<file path="src/rtl/hazard3_instr_aligner_pkg.sv">
// Shared definitions for the Hazard3 instruction aligner: halfword width,
// instruction-length test, consumed-halfword encoding and a modular add
// helper for circular pointers whose modulus need not be a power of two.
package hazard3_instr_aligner_pkg;

    localparam int HW_W = 16;

    // Number of halfwords consumed from the window in one cycle.
    typedef enum logic [1:0] {
        USED_NONE = 2'd0,
        USED_ONE  = 2'd1,
        USED_TWO  = 2'd2
    } used_t;

    // A halfword whose two low bits are 2'b11 starts a 32-bit instruction.
    function automatic logic is_32bit_op(input logic [HW_W-1:0] hw);
        return hw[1:0] == 2'b11;
    endfunction

    // (a + b) mod depth, valid while a + b < 2 * depth.
    function automatic int unsigned wrap_add(input int unsigned a,
                                             input int unsigned b,
                                             input int unsigned depth);
        int unsigned s;
        s = a + b;
        return (s >= depth) ? s - depth : s;
    endfunction

endpackage

</file>
<file path="src/rtl/hazard3_hw_buf.sv">
// Circular halfword storage for the instruction aligner. Owns the read
// pointer; the write position is given as an offset from it (the current
// fill count). Two-wide write port, two-lane read window at the read
// pointer, synchronous clear.
module hazard3_hw_buf
    import hazard3_instr_aligner_pkg::*;
#(
    parameter int DEPTH_HW = 6,
    parameter int W_CNT    = $clog2(DEPTH_HW + 1)
) (
    input  logic              clk,
    input  logic              rst,
    input  logic              clr_i,
    input  logic [1:0]        adv_i,
    input  logic [W_CNT-1:0]  wr_base_i,
    input  logic [1:0]        wr_en_i,
    input  logic [2*HW_W-1:0] wr_data_i,
    output logic [2*HW_W-1:0] rd_data_o
);

    localparam int PTR_W = $clog2(DEPTH_HW);

    logic [PTR_W-1:0] rd_q;
    logic [PTR_W-1:0] rd_d;
    logic [PTR_W-1:0] rd_p1;
    logic [PTR_W-1:0] wr_p0;
    logic [PTR_W-1:0] wr_p1;
    logic [HW_W-1:0]  mem_q [DEPTH_HW];

    // Pointer arithmetic, all modulo DEPTH_HW.
    always_comb begin
        rd_p1 = PTR_W'(wrap_add(32'(rd_q), 32'd1, DEPTH_HW));
        wr_p0 = PTR_W'(wrap_add(32'(rd_q), 32'(wr_base_i), DEPTH_HW));
        wr_p1 = PTR_W'(wrap_add(32'(wr_p0), 32'd1, DEPTH_HW));
        rd_d  = clr_i ? '0 : PTR_W'(wrap_add(32'(rd_q), 32'(adv_i), DEPTH_HW));
    end

    // Read pointer register.
    always_ff @(posedge clk) begin
        if (rst) begin
            rd_q <= '0;
        end else begin
            rd_q <= rd_d;
        end
    end

    // Halfword storage; contents need no reset since the count masks them.
    always_ff @(posedge clk) begin
        if (wr_en_i[0]) begin
            mem_q[wr_p0] <= wr_data_i[HW_W-1:0];
        end
        if (wr_en_i[1]) begin
            mem_q[wr_p1] <= wr_data_i[2*HW_W-1:HW_W];
        end
    end

    assign rd_data_o = {mem_q[rd_p1], mem_q[rd_q]};

endmodule

</file>
<file path="src/rtl/hazard3_instr_aligner.sv">
// Hazard3 instruction aligner: buffers 32-bit fetch words as halfwords and
// presents a 32-bit window starting at the current instruction boundary.
// Optional feature macro: HAZARD3_ALIGNER_FWD_EN -- forwards a word being
// pushed into empty window lanes in the same cycle (zero-latency path).
module hazard3_instr_aligner
    import hazard3_instr_aligner_pkg::*;
#(
    parameter int DEPTH_HW = 6,
    parameter int W_CNT    = $clog2(DEPTH_HW + 1)
) (
    input  logic             clk,
    input  logic             rst,
    input  logic             fetch_valid,
    input  logic [31:0]      fetch_data,
    output logic             fetch_ready,
    input  logic             jump_valid,
    input  logic             jump_target_hw,
    output logic [31:0]      cir,
    output logic [1:0]       cir_vld,
    output logic             cir_ready,
    input  logic             cir_advance,
    input  logic             cir_is_32bit,
    output logic [W_CNT-1:0] level
);

    // Handshake: a fetch word transfers when fetch_valid && fetch_ready;
    // fetch_ready depends on registered count only. The decompressor
    // consumes with cir_advance, legal only when cir holds enough halfwords.

    logic [W_CNT-1:0]  count_q, count_d;
    logic              discard_lo_q, discard_lo_d;
    logic              push;
    logic [1:0]        push_n;
    logic [HW_W-1:0]   push_hw0, push_hw1;
    used_t             used_raw, used;
    logic [1:0]        wr_en;
    logic [W_CNT:0]    pos0, pos1;
    logic [2*HW_W-1:0] stored;
    logic [HW_W-1:0]   lane0, lane1;
    logic              lane0_vld, lane1_vld;

    assign fetch_ready = (count_q <= W_CNT'(DEPTH_HW - 2));
    assign level       = count_q;

    // Push decode, consumption amount and buffer write enables.
    always_comb begin
        push     = fetch_valid && fetch_ready && !jump_valid && !rst;
        push_hw0 = discard_lo_q ? fetch_data[31:16] : fetch_data[15:0];
        push_hw1 = fetch_data[31:16];
        if (!push) begin
            push_n = 2'd0;
        end else if (discard_lo_q) begin
            push_n = 2'd1;
        end else begin
            push_n = 2'd2;
        end
        used_raw = cir_advance ? (cir_is_32bit ? USED_TWO : USED_ONE) : USED_NONE;
        used     = jump_valid ? USED_NONE : used_raw;
        // Pushed halfword j sits at logical position count+j; anything
        // below the consumed amount was taken straight from the forward
        // path and is not stored.
        pos0     = {1'b0, count_q};
        pos1     = pos0 + (W_CNT+1)'(1);
        wr_en[0] = (push_n >= 2'd1) && (pos0 >= (W_CNT+1)'(used));
        wr_en[1] = (push_n >= 2'd2) && (pos1 >= (W_CNT+1)'(used));
    end

    // Window lanes from storage, optionally topped up by the incoming word.
    always_comb begin
        lane0     = stored[HW_W-1:0];
        lane1     = stored[2*HW_W-1:HW_W];
        lane0_vld = (count_q >= W_CNT'(1));
        lane1_vld = (count_q >= W_CNT'(2));
`ifdef HAZARD3_ALIGNER_FWD_EN
        if (count_q == W_CNT'(0)) begin
            lane0     = push_hw0;
            lane0_vld = (push_n >= 2'd1);
            lane1     = push_hw1;
            lane1_vld = (push_n >= 2'd2);
        end else if (count_q == W_CNT'(1)) begin
            lane1     = push_hw0;
            lane1_vld = (push_n >= 2'd1);
        end
`endif
        cir       = {lane1_vld ? lane1 : {HW_W{1'b0}},
                     lane0_vld ? lane0 : {HW_W{1'b0}}};
        cir_vld   = lane1_vld ? 2'd2 : (lane0_vld ? 2'd1 : 2'd0);
        cir_ready = lane0_vld && (!is_32bit_op(cir[HW_W-1:0]) || lane1_vld);
    end

    // Next fill count and misaligned-jump discard flag.
    always_comb begin
        count_d      = count_q;
        discard_lo_d = discard_lo_q;
        if (jump_valid) begin
            count_d      = '0;
            discard_lo_d = jump_target_hw;
        end else begin
            count_d = count_q - W_CNT'(used) + W_CNT'(push_n);
            if (push) begin
                discard_lo_d = 1'b0;
            end
        end
    end

    // Count and discard registers.
    always_ff @(posedge clk) begin
        if (rst) begin
            count_q      <= '0;
            discard_lo_q <= 1'b0;
        end else begin
            count_q      <= count_d;
            discard_lo_q <= discard_lo_d;
        end
    end

    hazard3_hw_buf #(
        .DEPTH_HW (DEPTH_HW),
        .W_CNT    (W_CNT)
    ) u_buf (
        .clk       (clk),
        .rst       (rst),
        .clr_i     (jump_valid),
        .adv_i     (used),
        .wr_base_i (count_q),
        .wr_en_i   (wr_en),
        .wr_data_i ({push_hw1, push_hw0}),
        .rd_data_o (stored)
    );

    // Consuming more halfwords than the window holds is illegal.
    always_ff @(posedge clk) begin
        if (!rst && !jump_valid && cir_advance) begin
            assert (2'(used_raw) <= cir_vld);
        end
    end

endmodule

</file>
<file path="config.mk">
export PLATFORM = asap7
export DESIGN_NAME = hazard3_instr_aligner
export DESIGN_NICKNAME = d
export VERILOG_FILES = /design/src/rtl/hazard3_instr_aligner_pkg.sv /design/src/rtl/hazard3_hw_buf.sv /design/src/rtl/hazard3_instr_aligner.sv
export SDC_FILE = /design/constraint.sdc
export NUM_CORES = 1
export LEC_CHECK = 0
export BUFFER_PORTS_ARGS = -buffer_cell BUFx2_ASAP7_75t_R
export CELL_PAD_IN_SITES_DETAIL_PLACEMENT = 2
export CELL_PAD_IN_SITES_GLOBAL_PLACEMENT = 2
export CORE_MARGIN = 1.5
export CORE_UTILIZATION = 34
export CORNER = BC
export DETAILED_ROUTE_END_ITERATION = 6
export PLACE_DENSITY = 0.76
export SETUP_SLACK_MARGIN = 2.0
export SYNTH_ARGS = -nofsm -noshare
export SYNTH_HDL_FRONTEND = slang
export SYNTH_HIERARCHICAL = 1
export SYNTH_MINIMUM_KEEP_SIZE = 0
export SYNTH_SLANG_ARGS = --single-unit
</file>
<file path="constraint.sdc">
# times in ps, capacitances in fF
create_clock -name clk -period 530 [get_ports clk]
set_clock_uncertainty 20 [all_clocks]
set_input_delay 106 -clock clk [delete_from_list [all_inputs] [get_ports clk]]
set_output_delay 106 -clock clk [all_outputs]
set_load 5 [all_outputs]
</file>
==> results.json, run 1 <==
{
  "ys_ff_latch": 103,
  "viasPerCell": 8.90,
  "drc": 0,
  "finalCritPeriodShare_pct": 91.8,
  "critPathCapture": "cir[31]",
  "startpoint_type": "register",
  "multi_input_area_um2": 94.3,
  "core-area_um2": 394,
  "crit_buf_inv": 2,
  "fin_area_um2": 142,
  "vias": 11273,
  "fin_crit_ps": 486,
  "grtUsageTotal_pct": 9.51,
  "path_max_fanout": 68,
  "whs_path_depth": 2,
  "numCtsBuffers": 9,
  "yosysMostFrequentCell": "NAND2x1",
  "seqCellArea_um2": 30.1,
  "synth.area.top_cells": "DFFHQNx1 22%, NAND2x1 8.0%, AO21x1 6.9%",
  "r2r-start": "level[0]",
  "cts_buffer_depth": 2,
  "peakVddDrop_uv": 2360,
  "tritoncts": "built",
  "critical_path.startpoint": "u_buf/rd_q[1]",
  "dpl.hpwl_um": 3000,
  "die_area_um2": 530,
  "yosysSeqAreaShare_pct": 22.0,
  "start_util_pct": 34.6,
  "cts_resized": 0,
  "cts_sinks": 103,
  "path_class": "reg -> out",
  "synth_top_area_share_pct": 22.0,
  "cp_slowest_cell": "AO21x1",
  "setup_tns_ps": 0,
  "p_leak_nw": 85.3,
  "hold_violations": 0,
  "cp_num_cells": 9,
  "syn-num-nets": 1164,
  "grt_remaining_overflow": 0,
  "cp_top_family": "compound AO/OA/AOI/OAI gates",
  "grt_pass1_vias": 10351,
  "synth_area_leader_cell": "DFFHQNx1",
  "max_freq_mhz": 2060,
  "slew_viol_final": 0,
  "critPathCaptureType": "primary output",
  "diodes": 0,
  "synth_cells": 1121,
  "postCtsSetupRepairBufs": 0,
  "grt_max_degree": 69,
  "place.gp.congestion": 0.575,
  "r2r_cells": 9,
  "syn_area_per_cell_um2": 0.122,
  "rows": 73,
  "worstMarginPinSlew_ps": 164,
  "cp_data_required_time_ps": 404,
  "final_layout_size_suffix_gt1_share_pct": 42.1,
  "fill_cells": 2295,
  "worstPathArrival_ps": 360,
  "setup_viol": 0,
  "io_pins": 78,
  "wl_per_cell_um": 3.40,
  "area_delta_synth_final_pct": 3.99,
  "p_per_area_nw_per_um2": 11000,
  "worst-r2r-setup-slack_ps": 87,
  "drv_cap": 0,
  "crit_path_max_incr_delay_ps": 69,
  "drtAntennaViolNets": 0,
  "fin_nets": 1158,
  "clockRootBuffer": "BUFx4",
  "first_iter_violations": 288,
  "synth_flop_cell": "DFFHQNx1",
  "rsz0062_at_grt": "false",
  "die_h_um": 23.0,
  "outcome": "complete, no violations",
  "dr.pass1.iters": 4,
  "dpl-instance-area_um2": 140,
  "clock_latency_ps": 52,
  "reg2reg_to": "u_buf/mem_q[5][4]",
  "hold_buffers": 0,
  "crit_path_cell_trace": "BUFx6f, XNOR2x2, AND2x2, AO21x1, NAND2x1, AO21x1, AO32x1, AND2x2, BUFx2",
  "synthTopCellsByCount": "125 x NAND2x1, 108 x AO21x1, 108 x BUFx2",
  "port_buffers": 77,
  "drt_wl_total_um": 4300,
  "syn_area_um2": 136,
  "ys_types": 38,
  "async_flop_share_pct": 0,
  "hold_class": "reg -> reg",
  "path_clk_slew_ps": 25,
  "cts_htree_levels": 3,
  "yosys_warnings": 33,
  "maxSlewHeadroom_pct": 48.8,
  "grt_first_pass_wirelength_um": 6300,
  "die_x_um": 23.0
}
worst min-delay path by stage:
stage / start / slack, ps / end
after floorplan: u_buf/mem_q[3][15] / 27 / u_buf/mem_q[3][15]
after global placement: u_buf/mem_q[3][15] / 29 / u_buf/mem_q[3][15]
after detailed placement: u_buf/mem_q[3][15] / 29 / u_buf/mem_q[3][15]
after CTS: u_buf/mem_q[3][15] / 30 / u_buf/mem_q[3][15]
after global routing: u_buf/mem_q[5][11] / 32 / u_buf/mem_q[5][11]
final: u_buf/mem_q[5][11] / 30 / u_buf/mem_q[5][11]
per-layer routing:
| metal | routed length (um) | vias to the layer above | GRT usage, % |
|---|---|---|---|
| M2 | 1860 | 6465 | 23.4 |
| M3 | 2000 | 650 | 18.9 |
| M4 | 360 | 79 | 2.16 |
| M6 | 0 | 0 | 0 |
| M5 | 79 | 0 | 1.61 |
| M1 | - | 4079 | - |
| M7 | 0 | - | 0 |
cells by family after synthesis:
kind of cell,Yosys count,synth area share (%)
AO/OA/AOI/OAI,478,44.9
XOR/XNOR,13,1.55
adder cells (fa/ha/maj),4,0.599
buffers and inverters,185,8.86
flip-flops,103,22.0
AND/OR/NAND/NOR,338,22.1
worst min-delay path, cell delays in order (launching register included):
cell and delay, ps:
DFFHQNx1 40, INVx1 8, AO22x1 16
flip-flops by register name (all words and copies together) (netlist names):
| signal | count |
|---|---|
| level | 3 |
| discard_lo_q | 1 |
| u_buf/rd_q | 3 |
| u_buf/mem_q | 96 |
area by class of cell:
class | instances | area share [%]
multi-input combinational | 833 | 66.5
sequential | 103 | 21.2
timing repair buffer | 102 | 5.64
tap | 146 | 3.00
inverter | 66 | 2.07
clock buffer | 12 | 1.29
clock inverter | 4 | 0.339
cell usage in the layout (no fill, tap or decap), types with 16 or more instances in the layout:
cell / netlist / final
NAND2x1: 125 / 125
AO21x1: 108 / 108
DFFHQNx1: 103 / 101
AND2x2: 94 / 94
BUFx2: 108 / 77
AO32x1: 65 / 65
INVx1: 63 / 63
OA21x2: 55 / 55
OA211x2: 52 / 52
OA22x2: 49 / 49
AND3x1: 37 / 37
NOR2x1: 35 / 35
AO31x2: 33 / 33
AO22x1: 32 / 32
BUFx3: 5 / 23
OR2x2: 18 / 18
OAI21x1: 17 / 17
OAI22x1: 16 / 16
AND4x1: 16 / 16
AO211x2: 16 / 16
AOI221x1: 16 / 16
metrics by stage:
| stage | instances | util, % | setup slack, ps | power, W | hold slack, ps |
|---|---|---|---|---|---|
| CTS | 1266 | 36.0 | 34.9 | 0.00155 | 30.1 |
| global placement | 1249 | 35.4 | 91.9 | 0.00134 | 29.0 |
| floorplan | 1121 | - | 147 | 0.00123 | 26.9 |
| finish | 1266 | 36.0 | 43.5 | 0.00155 | 30.0 |
| global route | 1266 | 36.0 | 28.3 | 0.00160 | 32.0 |
| detailed placement | 1250 | 35.4 | 89.8 | 0.00135 | 29.1 |
power by group:
group	total, W	internal (W)	switching [W]
clock network	0.000217	0.0000992	0.000118
logic	0.000688	0.000381	0.000307
registers	0.000649	0.000499	0.000150
total	0.00155	0.000980	0.000575
Power figures use the tool's default switching activity.
==> run 2: changes to the inputs <==
--- a/config.mk
+++ b/config.mk
@@ -9,10 +9,10 @@
 export CELL_PAD_IN_SITES_DETAIL_PLACEMENT = 2
 export CELL_PAD_IN_SITES_GLOBAL_PLACEMENT = 2
 export CORE_MARGIN = 1.5
-export CORE_UTILIZATION = 34
+export CORE_UTILIZATION = 43
 export CORNER = BC
 export DETAILED_ROUTE_END_ITERATION = 6
-export PLACE_DENSITY = 0.76
+export PLACE_DENSITY = 0.92
 export SETUP_SLACK_MARGIN = 2.0
 export SYNTH_ARGS = -nofsm -noshare
 export SYNTH_HDL_FRONTEND = slang
==> run 2 against run 1 <==
Compared with the run above: critical path depth is the same; die area is 18% lower; via count increased by 0.88%; largest power group unchanged.
==> results.json, run 2 (synthesis gave the netlist of run 1 again) <==
{
  "outcome": "complete, no violations",
  "wl_m4_um": 427,
  "peakVddDrop_uv": 2370,
  "hold_violations": 0,
  "tritoncts": "built",
  "drt_wl_total_um": 4110,
  "wl_per_cell_um": 3.30,
  "max_freq_mhz": 2030,
  "whs_path_depth": 2,
  "worstPathArrival_ps": 366,
  "rows": 65,
  "vias": 11372,
  "numCtsBuffers": 9,
  "slew_viol_final": 0,
  "port_buffers": 77,
  "regMostFlops": "u_buf/mem_q",
  "m2_length_um": 1590,
  "diodes": 0,
  "io_pins": 78,
  "grt_max_degree": 69,
  "fin_crit_ps": 492,
  "cts_resized": 0,
  "hold_buffers": 0,
  "grtUsageTotal_pct": 11.2,
  "viasPerCell": 9.13,
  "setup_tns_ps": 0,
  "place.gp.congestion": 0.580,
  "final_layout_size_suffix_gt1_share_pct": 41.8,
  "hold_end": "u_buf/mem_q[5][7]",
  "drc": 0,
  "postCtsSetupRepairBufs": 0,
  "r2r_cells": 8,
  "clockRootBuffer": "BUFx4",
  "setup_viol": 0,
  "largest_register_ffs": 96,
  "fin_area_um2": 141,
  "dpl-instance-area_um2": 139,
  "path_max_fanout": 68,
  "die_x_um": 20.8,
  "routed.top_layer": "M5",
  "startpoint_type": "register",
  "maxSlewHeadroom_pct": 53.6,
  "finalCritPeriodShare_pct": 92.8,
  "cts_htree_levels": 3,
  "path_clk_slew_ps": 24,
  "first_iter_violations": 269,
  "cts_buffer_depth": 2,
  "die_h_um": 20.8,
  "core-area_um2": 312,
  "start_util_pct": 43.7,
  "reg2reg_to": "u_buf/mem_q[3][15]",
  "fin_util_pct": 45.2,
  "area_delta_synth_final_pct": 3.39,
  "path_class": "reg -> out",
  "fin_nets": 1154,
  "die_area_um2": 433,
  "critPathCaptureType": "primary output",
  "cp_data_required_time_ps": 404,
  "layout_common_cells": "125 x NAND2x1, 108 x AO21x1, 101 x DFFHQNx1, 94 x AND2x2, 77 x BUFx2",
  "r2r-start": "u_buf/rd_q[2]",
  "grt_pass1_vias": 10585,
  "grt_first_pass_wirelength_um": 6110,
  "dr.pass1.iters": 5,
  "route.m3.wl_um": 2000,
  "rsz0062_at_grt": "false",
  "final_common_cell": "NAND2x1",
  "hold_class": "reg -> reg",
  "drtAntennaViolNets": 0,
  "dpl.hpwl_um": 2900,
  "worst-r2r-setup-slack_ps": 55,
  "cts_sinks": 103,
  "drv_cap": 0,
  "grt_remaining_overflow": 0,
  "p_leak_nw": 85.1,
  "hp-start": "u_buf/mem_q[5][7]",
  "clock_latency_ps": 51,
  "worstMarginPinSlew_ps": 148,
  "p_per_area_nw_per_um2": 11000,
  "fill_cells": 1969
}
==> run 2: cell type report <==
type                            instances  area [um2]  share of cell area [%]
Clock buffer                           14        1.97                    1.40
Inverter                               66        2.93                    2.08
Multi-Input combinational cell        833        94.3                    66.8
Timing Repair Buffer                   98        7.80                    5.53
Clock inverter                          2       0.190                   0.134
Sequential cell                       103        30.1                    21.3
Tap cell                              130        3.79                    2.69
==> run 2: layer usage <==
| layer | vias up | GRT usage (%) |
|---|---|---|
| M5 | 0 | 2.18 |
| M1 | 4073 | - |
| M7 | - | 0 |
| M2 | 6433 | 26.8 |
| M6 | 0 | 0 |
| M4 | 73 | 1.78 |
| M3 | 793 | 23.1 |
==> run 2: stage by stage <==
step | total power [W] | instances | worst slack [ps] | hold WS, ps
2_1_floorplan | 0.00123 | 1121 | 147 | 26.9
3_3_place_gp | 0.00133 | 1229 | 80.9 | 28.3
3_5_place_dp | 0.00134 | 1229 | 71.7 | 29.4
4_1_cts | 0.00154 | 1245 | 40.2 | 29.7
5_1_grt | 0.00159 | 1246 | 29.3 | 32.1
6_report | 0.00155 | 1246 | 38.4 | 30.3
==> run 2: worst max-delay path by stage <==
| stage | start | end | slack (ps) | cells after the start |
|---|---|---|---|---|
| after floorplan | u_buf/rd_q[0] | u_buf/mem_q[1][10] | 147 | 15 |
| after global placement | u_buf/rd_q[2] | u_buf/mem_q[3][2] | 81 | 8 |
| after detailed placement | u_buf/rd_q[0] | u_buf/mem_q[0][2] | 72 | 8 |
| after CTS | u_buf/rd_q[1] | cir[27] | 40 | 9 |
| after global routing | u_buf/rd_q[1] | cir[30] | 29 | 9 |
| final | u_buf/rd_q[1] | cir[27] | 38 | 9 |
==> run 2: report_power, final <==
group          internal (W)  switching (W)  total (W)
clock             0.0000991       0.000108   0.000207
combinational      0.000380       0.000311   0.000691
sequential         0.000499       0.000149   0.000648
==> run 2: critical path: stages (launching register included) <==
cell,delay [ps]
DFFHQNx2,46
BUFx6f,35
XNOR2x2,35
AND2x2,16
AO21x1,65
NAND2x1,24
AO21x1,18
AO32x1,20
AND2x2,15
BUFx2,19
==> run 3: changes to the inputs <==
--- a/config.mk
+++ b/config.mk
@@ -5,12 +5,14 @@
 export SDC_FILE = /design/constraint.sdc
 export NUM_CORES = 1
 export LEC_CHECK = 0
+export ABC_AREA = 1
 export BUFFER_PORTS_ARGS = -buffer_cell BUFx2_ASAP7_75t_R
 export CELL_PAD_IN_SITES_DETAIL_PLACEMENT = 2
 export CELL_PAD_IN_SITES_GLOBAL_PLACEMENT = 2
 export CORE_MARGIN = 1.5
-export CORE_UTILIZATION = 43
+export CORE_UTILIZATION = 42
 export CORNER = BC
+export CTS_CLUSTER_DIAMETER = 10
 export DETAILED_ROUTE_END_ITERATION = 6
 export PLACE_DENSITY = 0.92
 export SETUP_SLACK_MARGIN = 2.0
==> run 3 against run 2 <==
Compared with the run above: flip-flop and latch count unchanged; routed wire length grew 1.4%; hold slack got worse by 13 ps; cell area is 3.3% higher; clock power about the same; synthesized cell count increased by 11%; sequential share of layout area fell by 0.70 points; critical path depth decreased by 2; non-clock buffer count rose by 5; critical path type unchanged; largest cell class unchanged.
==> results.json, run 3 <==
{
  "wl_m4_um": 293,
  "worstMarginPinSlew_ps": 158,
  "fin_crit_ps": 502,
  "drtAntennaViolNets": 0,
  "yosys_warnings": 33,
  "worstPathArrival_ps": 376,
  "max_freq_mhz": 1990,
  "r2r-start": "u_buf/rd_q[0]",
  "synth_cells": 1244,
  "dr.pass1.iters": 4,
  "cp_data_required_time_ps": 404,
  "layout_common_cells": "237 x NAND2x1, 138 x INVx1, 130 x AO21x1, 105 x OAI21x1, 103 x DFFHQNx1",
  "die_area_um2": 450,
  "hold_buffers": 0,
  "grt_first_pass_wirelength_um": 6170,
  "wl_per_cell_um": 2.99,
  "worst-r2r-setup-slack_ps": 50,
  "port_buffers": 77,
  "grtUsageTotal_pct": 10.9,
  "startpoint_type": "register",
  "yosysSeqAreaShare_pct": 21.5,
  "synth_flop_cell": "DFFHQNx1",
  "reg2reg_to": "u_buf/mem_q[4][1]",
  "core-area_um2": 329,
  "syn_area_per_cell_um2": 0.112,
  "finalCritPeriodShare_pct": 94.8,
  "whs_path_depth": 1,
  "drt_wl_total_um": 4170,
  "hp-start": "u_buf/mem_q[3][8]",
  "async_flop_share_pct": 0,
  "ys_ff_latch": 103,
  "path_max_fanout": 50,
  "numCtsBuffers": 9,
  "syn_area_um2": 139,
  "synth_top_area_share_pct": 21.5,
  "route.m3.wl_um": 2200,
  "final_layout_size_suffix_gt1_share_pct": 25.7,
  "fin_nets": 1297,
  "preCtsSetupSlack_ps": 9.27,
  "critPathCaptureType": "primary output",
  "start_util_pct": 42.3,
  "crit_top_cell": "NAND2x1",
  "synth.area.top_cells": "DFFHQNx1 22%, NAND2x1 15%, NAND3x1 9.4%",
  "grt_pass1_vias": 10637,
  "placed_cells": 1374,
  "crit_path_cell_trace": "BUFx3, NAND2x1, OA211x2, AOI21x1, NAND2x1, AO21x1, BUFx2",
  "setup_viol": 0,
  "synthTopCellsByCount": "237 x NAND2x1, 138 x INVx1, 131 x AO21x1",
  "rows": 67,
  "grt_max_degree": 51,
  "largest_register_ffs": 96,
  "maxSlewHeadroom_pct": 50.7,
  "crit_path_max_incr_delay_ps": 86,
  "grt_remaining_overflow": 0,
  "hold_violations": 0,
  "cts_htree_levels": 3,
  "viasPerCell": 7.86,
  "clock_latency_ps": 54,
  "first_iter_violations": 171,
  "m2_length_um": 1580,
  "clockRootBuffer": "BUFx4",
  "synth_area_leader_cell": "DFFHQNx1",
  "die_x_um": 21.2,
  "area_delta_synth_final_pct": 4.48,
  "cts_sinks": 103,
  "final_cells": 1393,
  "ys_types": 27,
  "vias": 10950,
  "syn-num-nets": 1287,
  "p_leak_nw": 98.9,
  "outcome": "complete, no violations",
  "die_h_um": 21.2,
  "regMostFlops": "u_buf/mem_q",
  "holdWs_ps": 17.2,
  "drv_cap": 0,
  "hold_end": "u_buf/mem_q[3][8]",
  "slew_viol_final": 0,
  "path_class": "reg -> out",
  "postLayoutSetupSlackWorst_ps": 27.7,
  "hold_class": "reg -> reg",
  "rsz0062_at_grt": "false",
  "io_pins": 78,
  "final_common_cell": "NAND2x1",
  "setup_tns_ps": 0,
  "p_total_w": 0.00141,
  "peakVddDrop_uv": 2080,
  "dpl.hpwl_um": 2940,
  "diodes": 0,
  "cp_slowest_cell": "NAND2x1",
  "p_per_area_nw_per_um2": 9660,
  "place.gp.congestion": 0.581,
  "tritoncts": "built",
  "path_clk_slew_ps": 28,
  "cts_resized": 0,
  "yosysMostFrequentCell": "NAND2x1",
  "r2r_cells": 13,
  "drc": 0,
  "postCtsSetupRepairBufs": 0,
  "cts_buffer_depth": 2
}
## run 3: changes by cell type in the layout (fill, tap and decap cells not counted), sizes merged, moves of 19 or more
cell,before,now
AND2,97,70
AO31,33,0
OA211,52,33
INV,68,151
AO22,34,0
NAND3,0,82
OA22,49,0
AO32,65,0
NAND2,125,264
OAI21,17,105
AOI21,4,59
## run 3: how the worst max path moves through the flow
stage	from	end
after floorplan	u_buf/rd_q[1]	u_buf/mem_q[2][10]
after global placement	u_buf/rd_q[0]	u_buf/mem_q[4][14]
after detailed placement	u_buf/rd_q[0]	u_buf/mem_q[4][9]
after CTS	u_buf/rd_q[0]	u_buf/mem_q[4][3]
after global routing	u_buf/rd_q[2]	cir[23]
final	u_buf/rd_q[0]	cir_ready
## run 3: report_power, final
part	internal (W)	switching, W
Combinational	0.000256	0.000359
Sequential	0.000492	0.0000954
Clock	0.0000777	0.000127
Total	0.000826	0.000581
## run 3: cells by family (layout without fill, tap and decap cells)
| family | Yosys count | in the layout | share of synthesized area (%) |
|---|---|---|---|
| flops | 103 | 103 | 21.5 |
| xor+xnor | 6 | 6 | 0.690 |
| simple gates | 482 | 482 | 36.0 |
| buf+inv | 251 | 266 | 10.8 |
| compound gates | 398 | 398 | 30.4 |
| fa+ha+maj | 4 | 4 | 0.586 |
## run 3: area by class of cell
class	instances	area [um2]
Fill cell	2192	184
Multi-Input combinational cell	890	94.4
Sequential cell	103	30.0
Timing Repair Buffer	103	8.24
Inverter	147	6.60
Tap cell	134	3.91
Clock buffer	10	1.36
Clock inverter	6	1.11
## run 3: per-stage QoR
| stage | utilization, % | cell area (um2) |
|---|---|---|
| global route | 44.2 | 146 |
| CTS | 44.1 | 145 |
| finish | 44.2 | 146 |
| detailed placement | 43.4 | 143 |
| floorplan | - | 139 |
| global placement | 43.3 | 143 |
## run 3: routing by layer
layer	vias up	global-route usage, %	part of all wire (%)
M1	4055	-	-
M2	6250	24.4	38
M3	573	24.2	53
M4	70	1.72	7.0
M5	2	1.97	2.1
M6	0	0	0.048
M7	-	0	0
## run 3: critical path: cells and delay by family, from the launching register on
family          cells  cell delay (ps)
simple gates        2               99
compound gates      3               62
buf+inv             2               73
flops               1               61
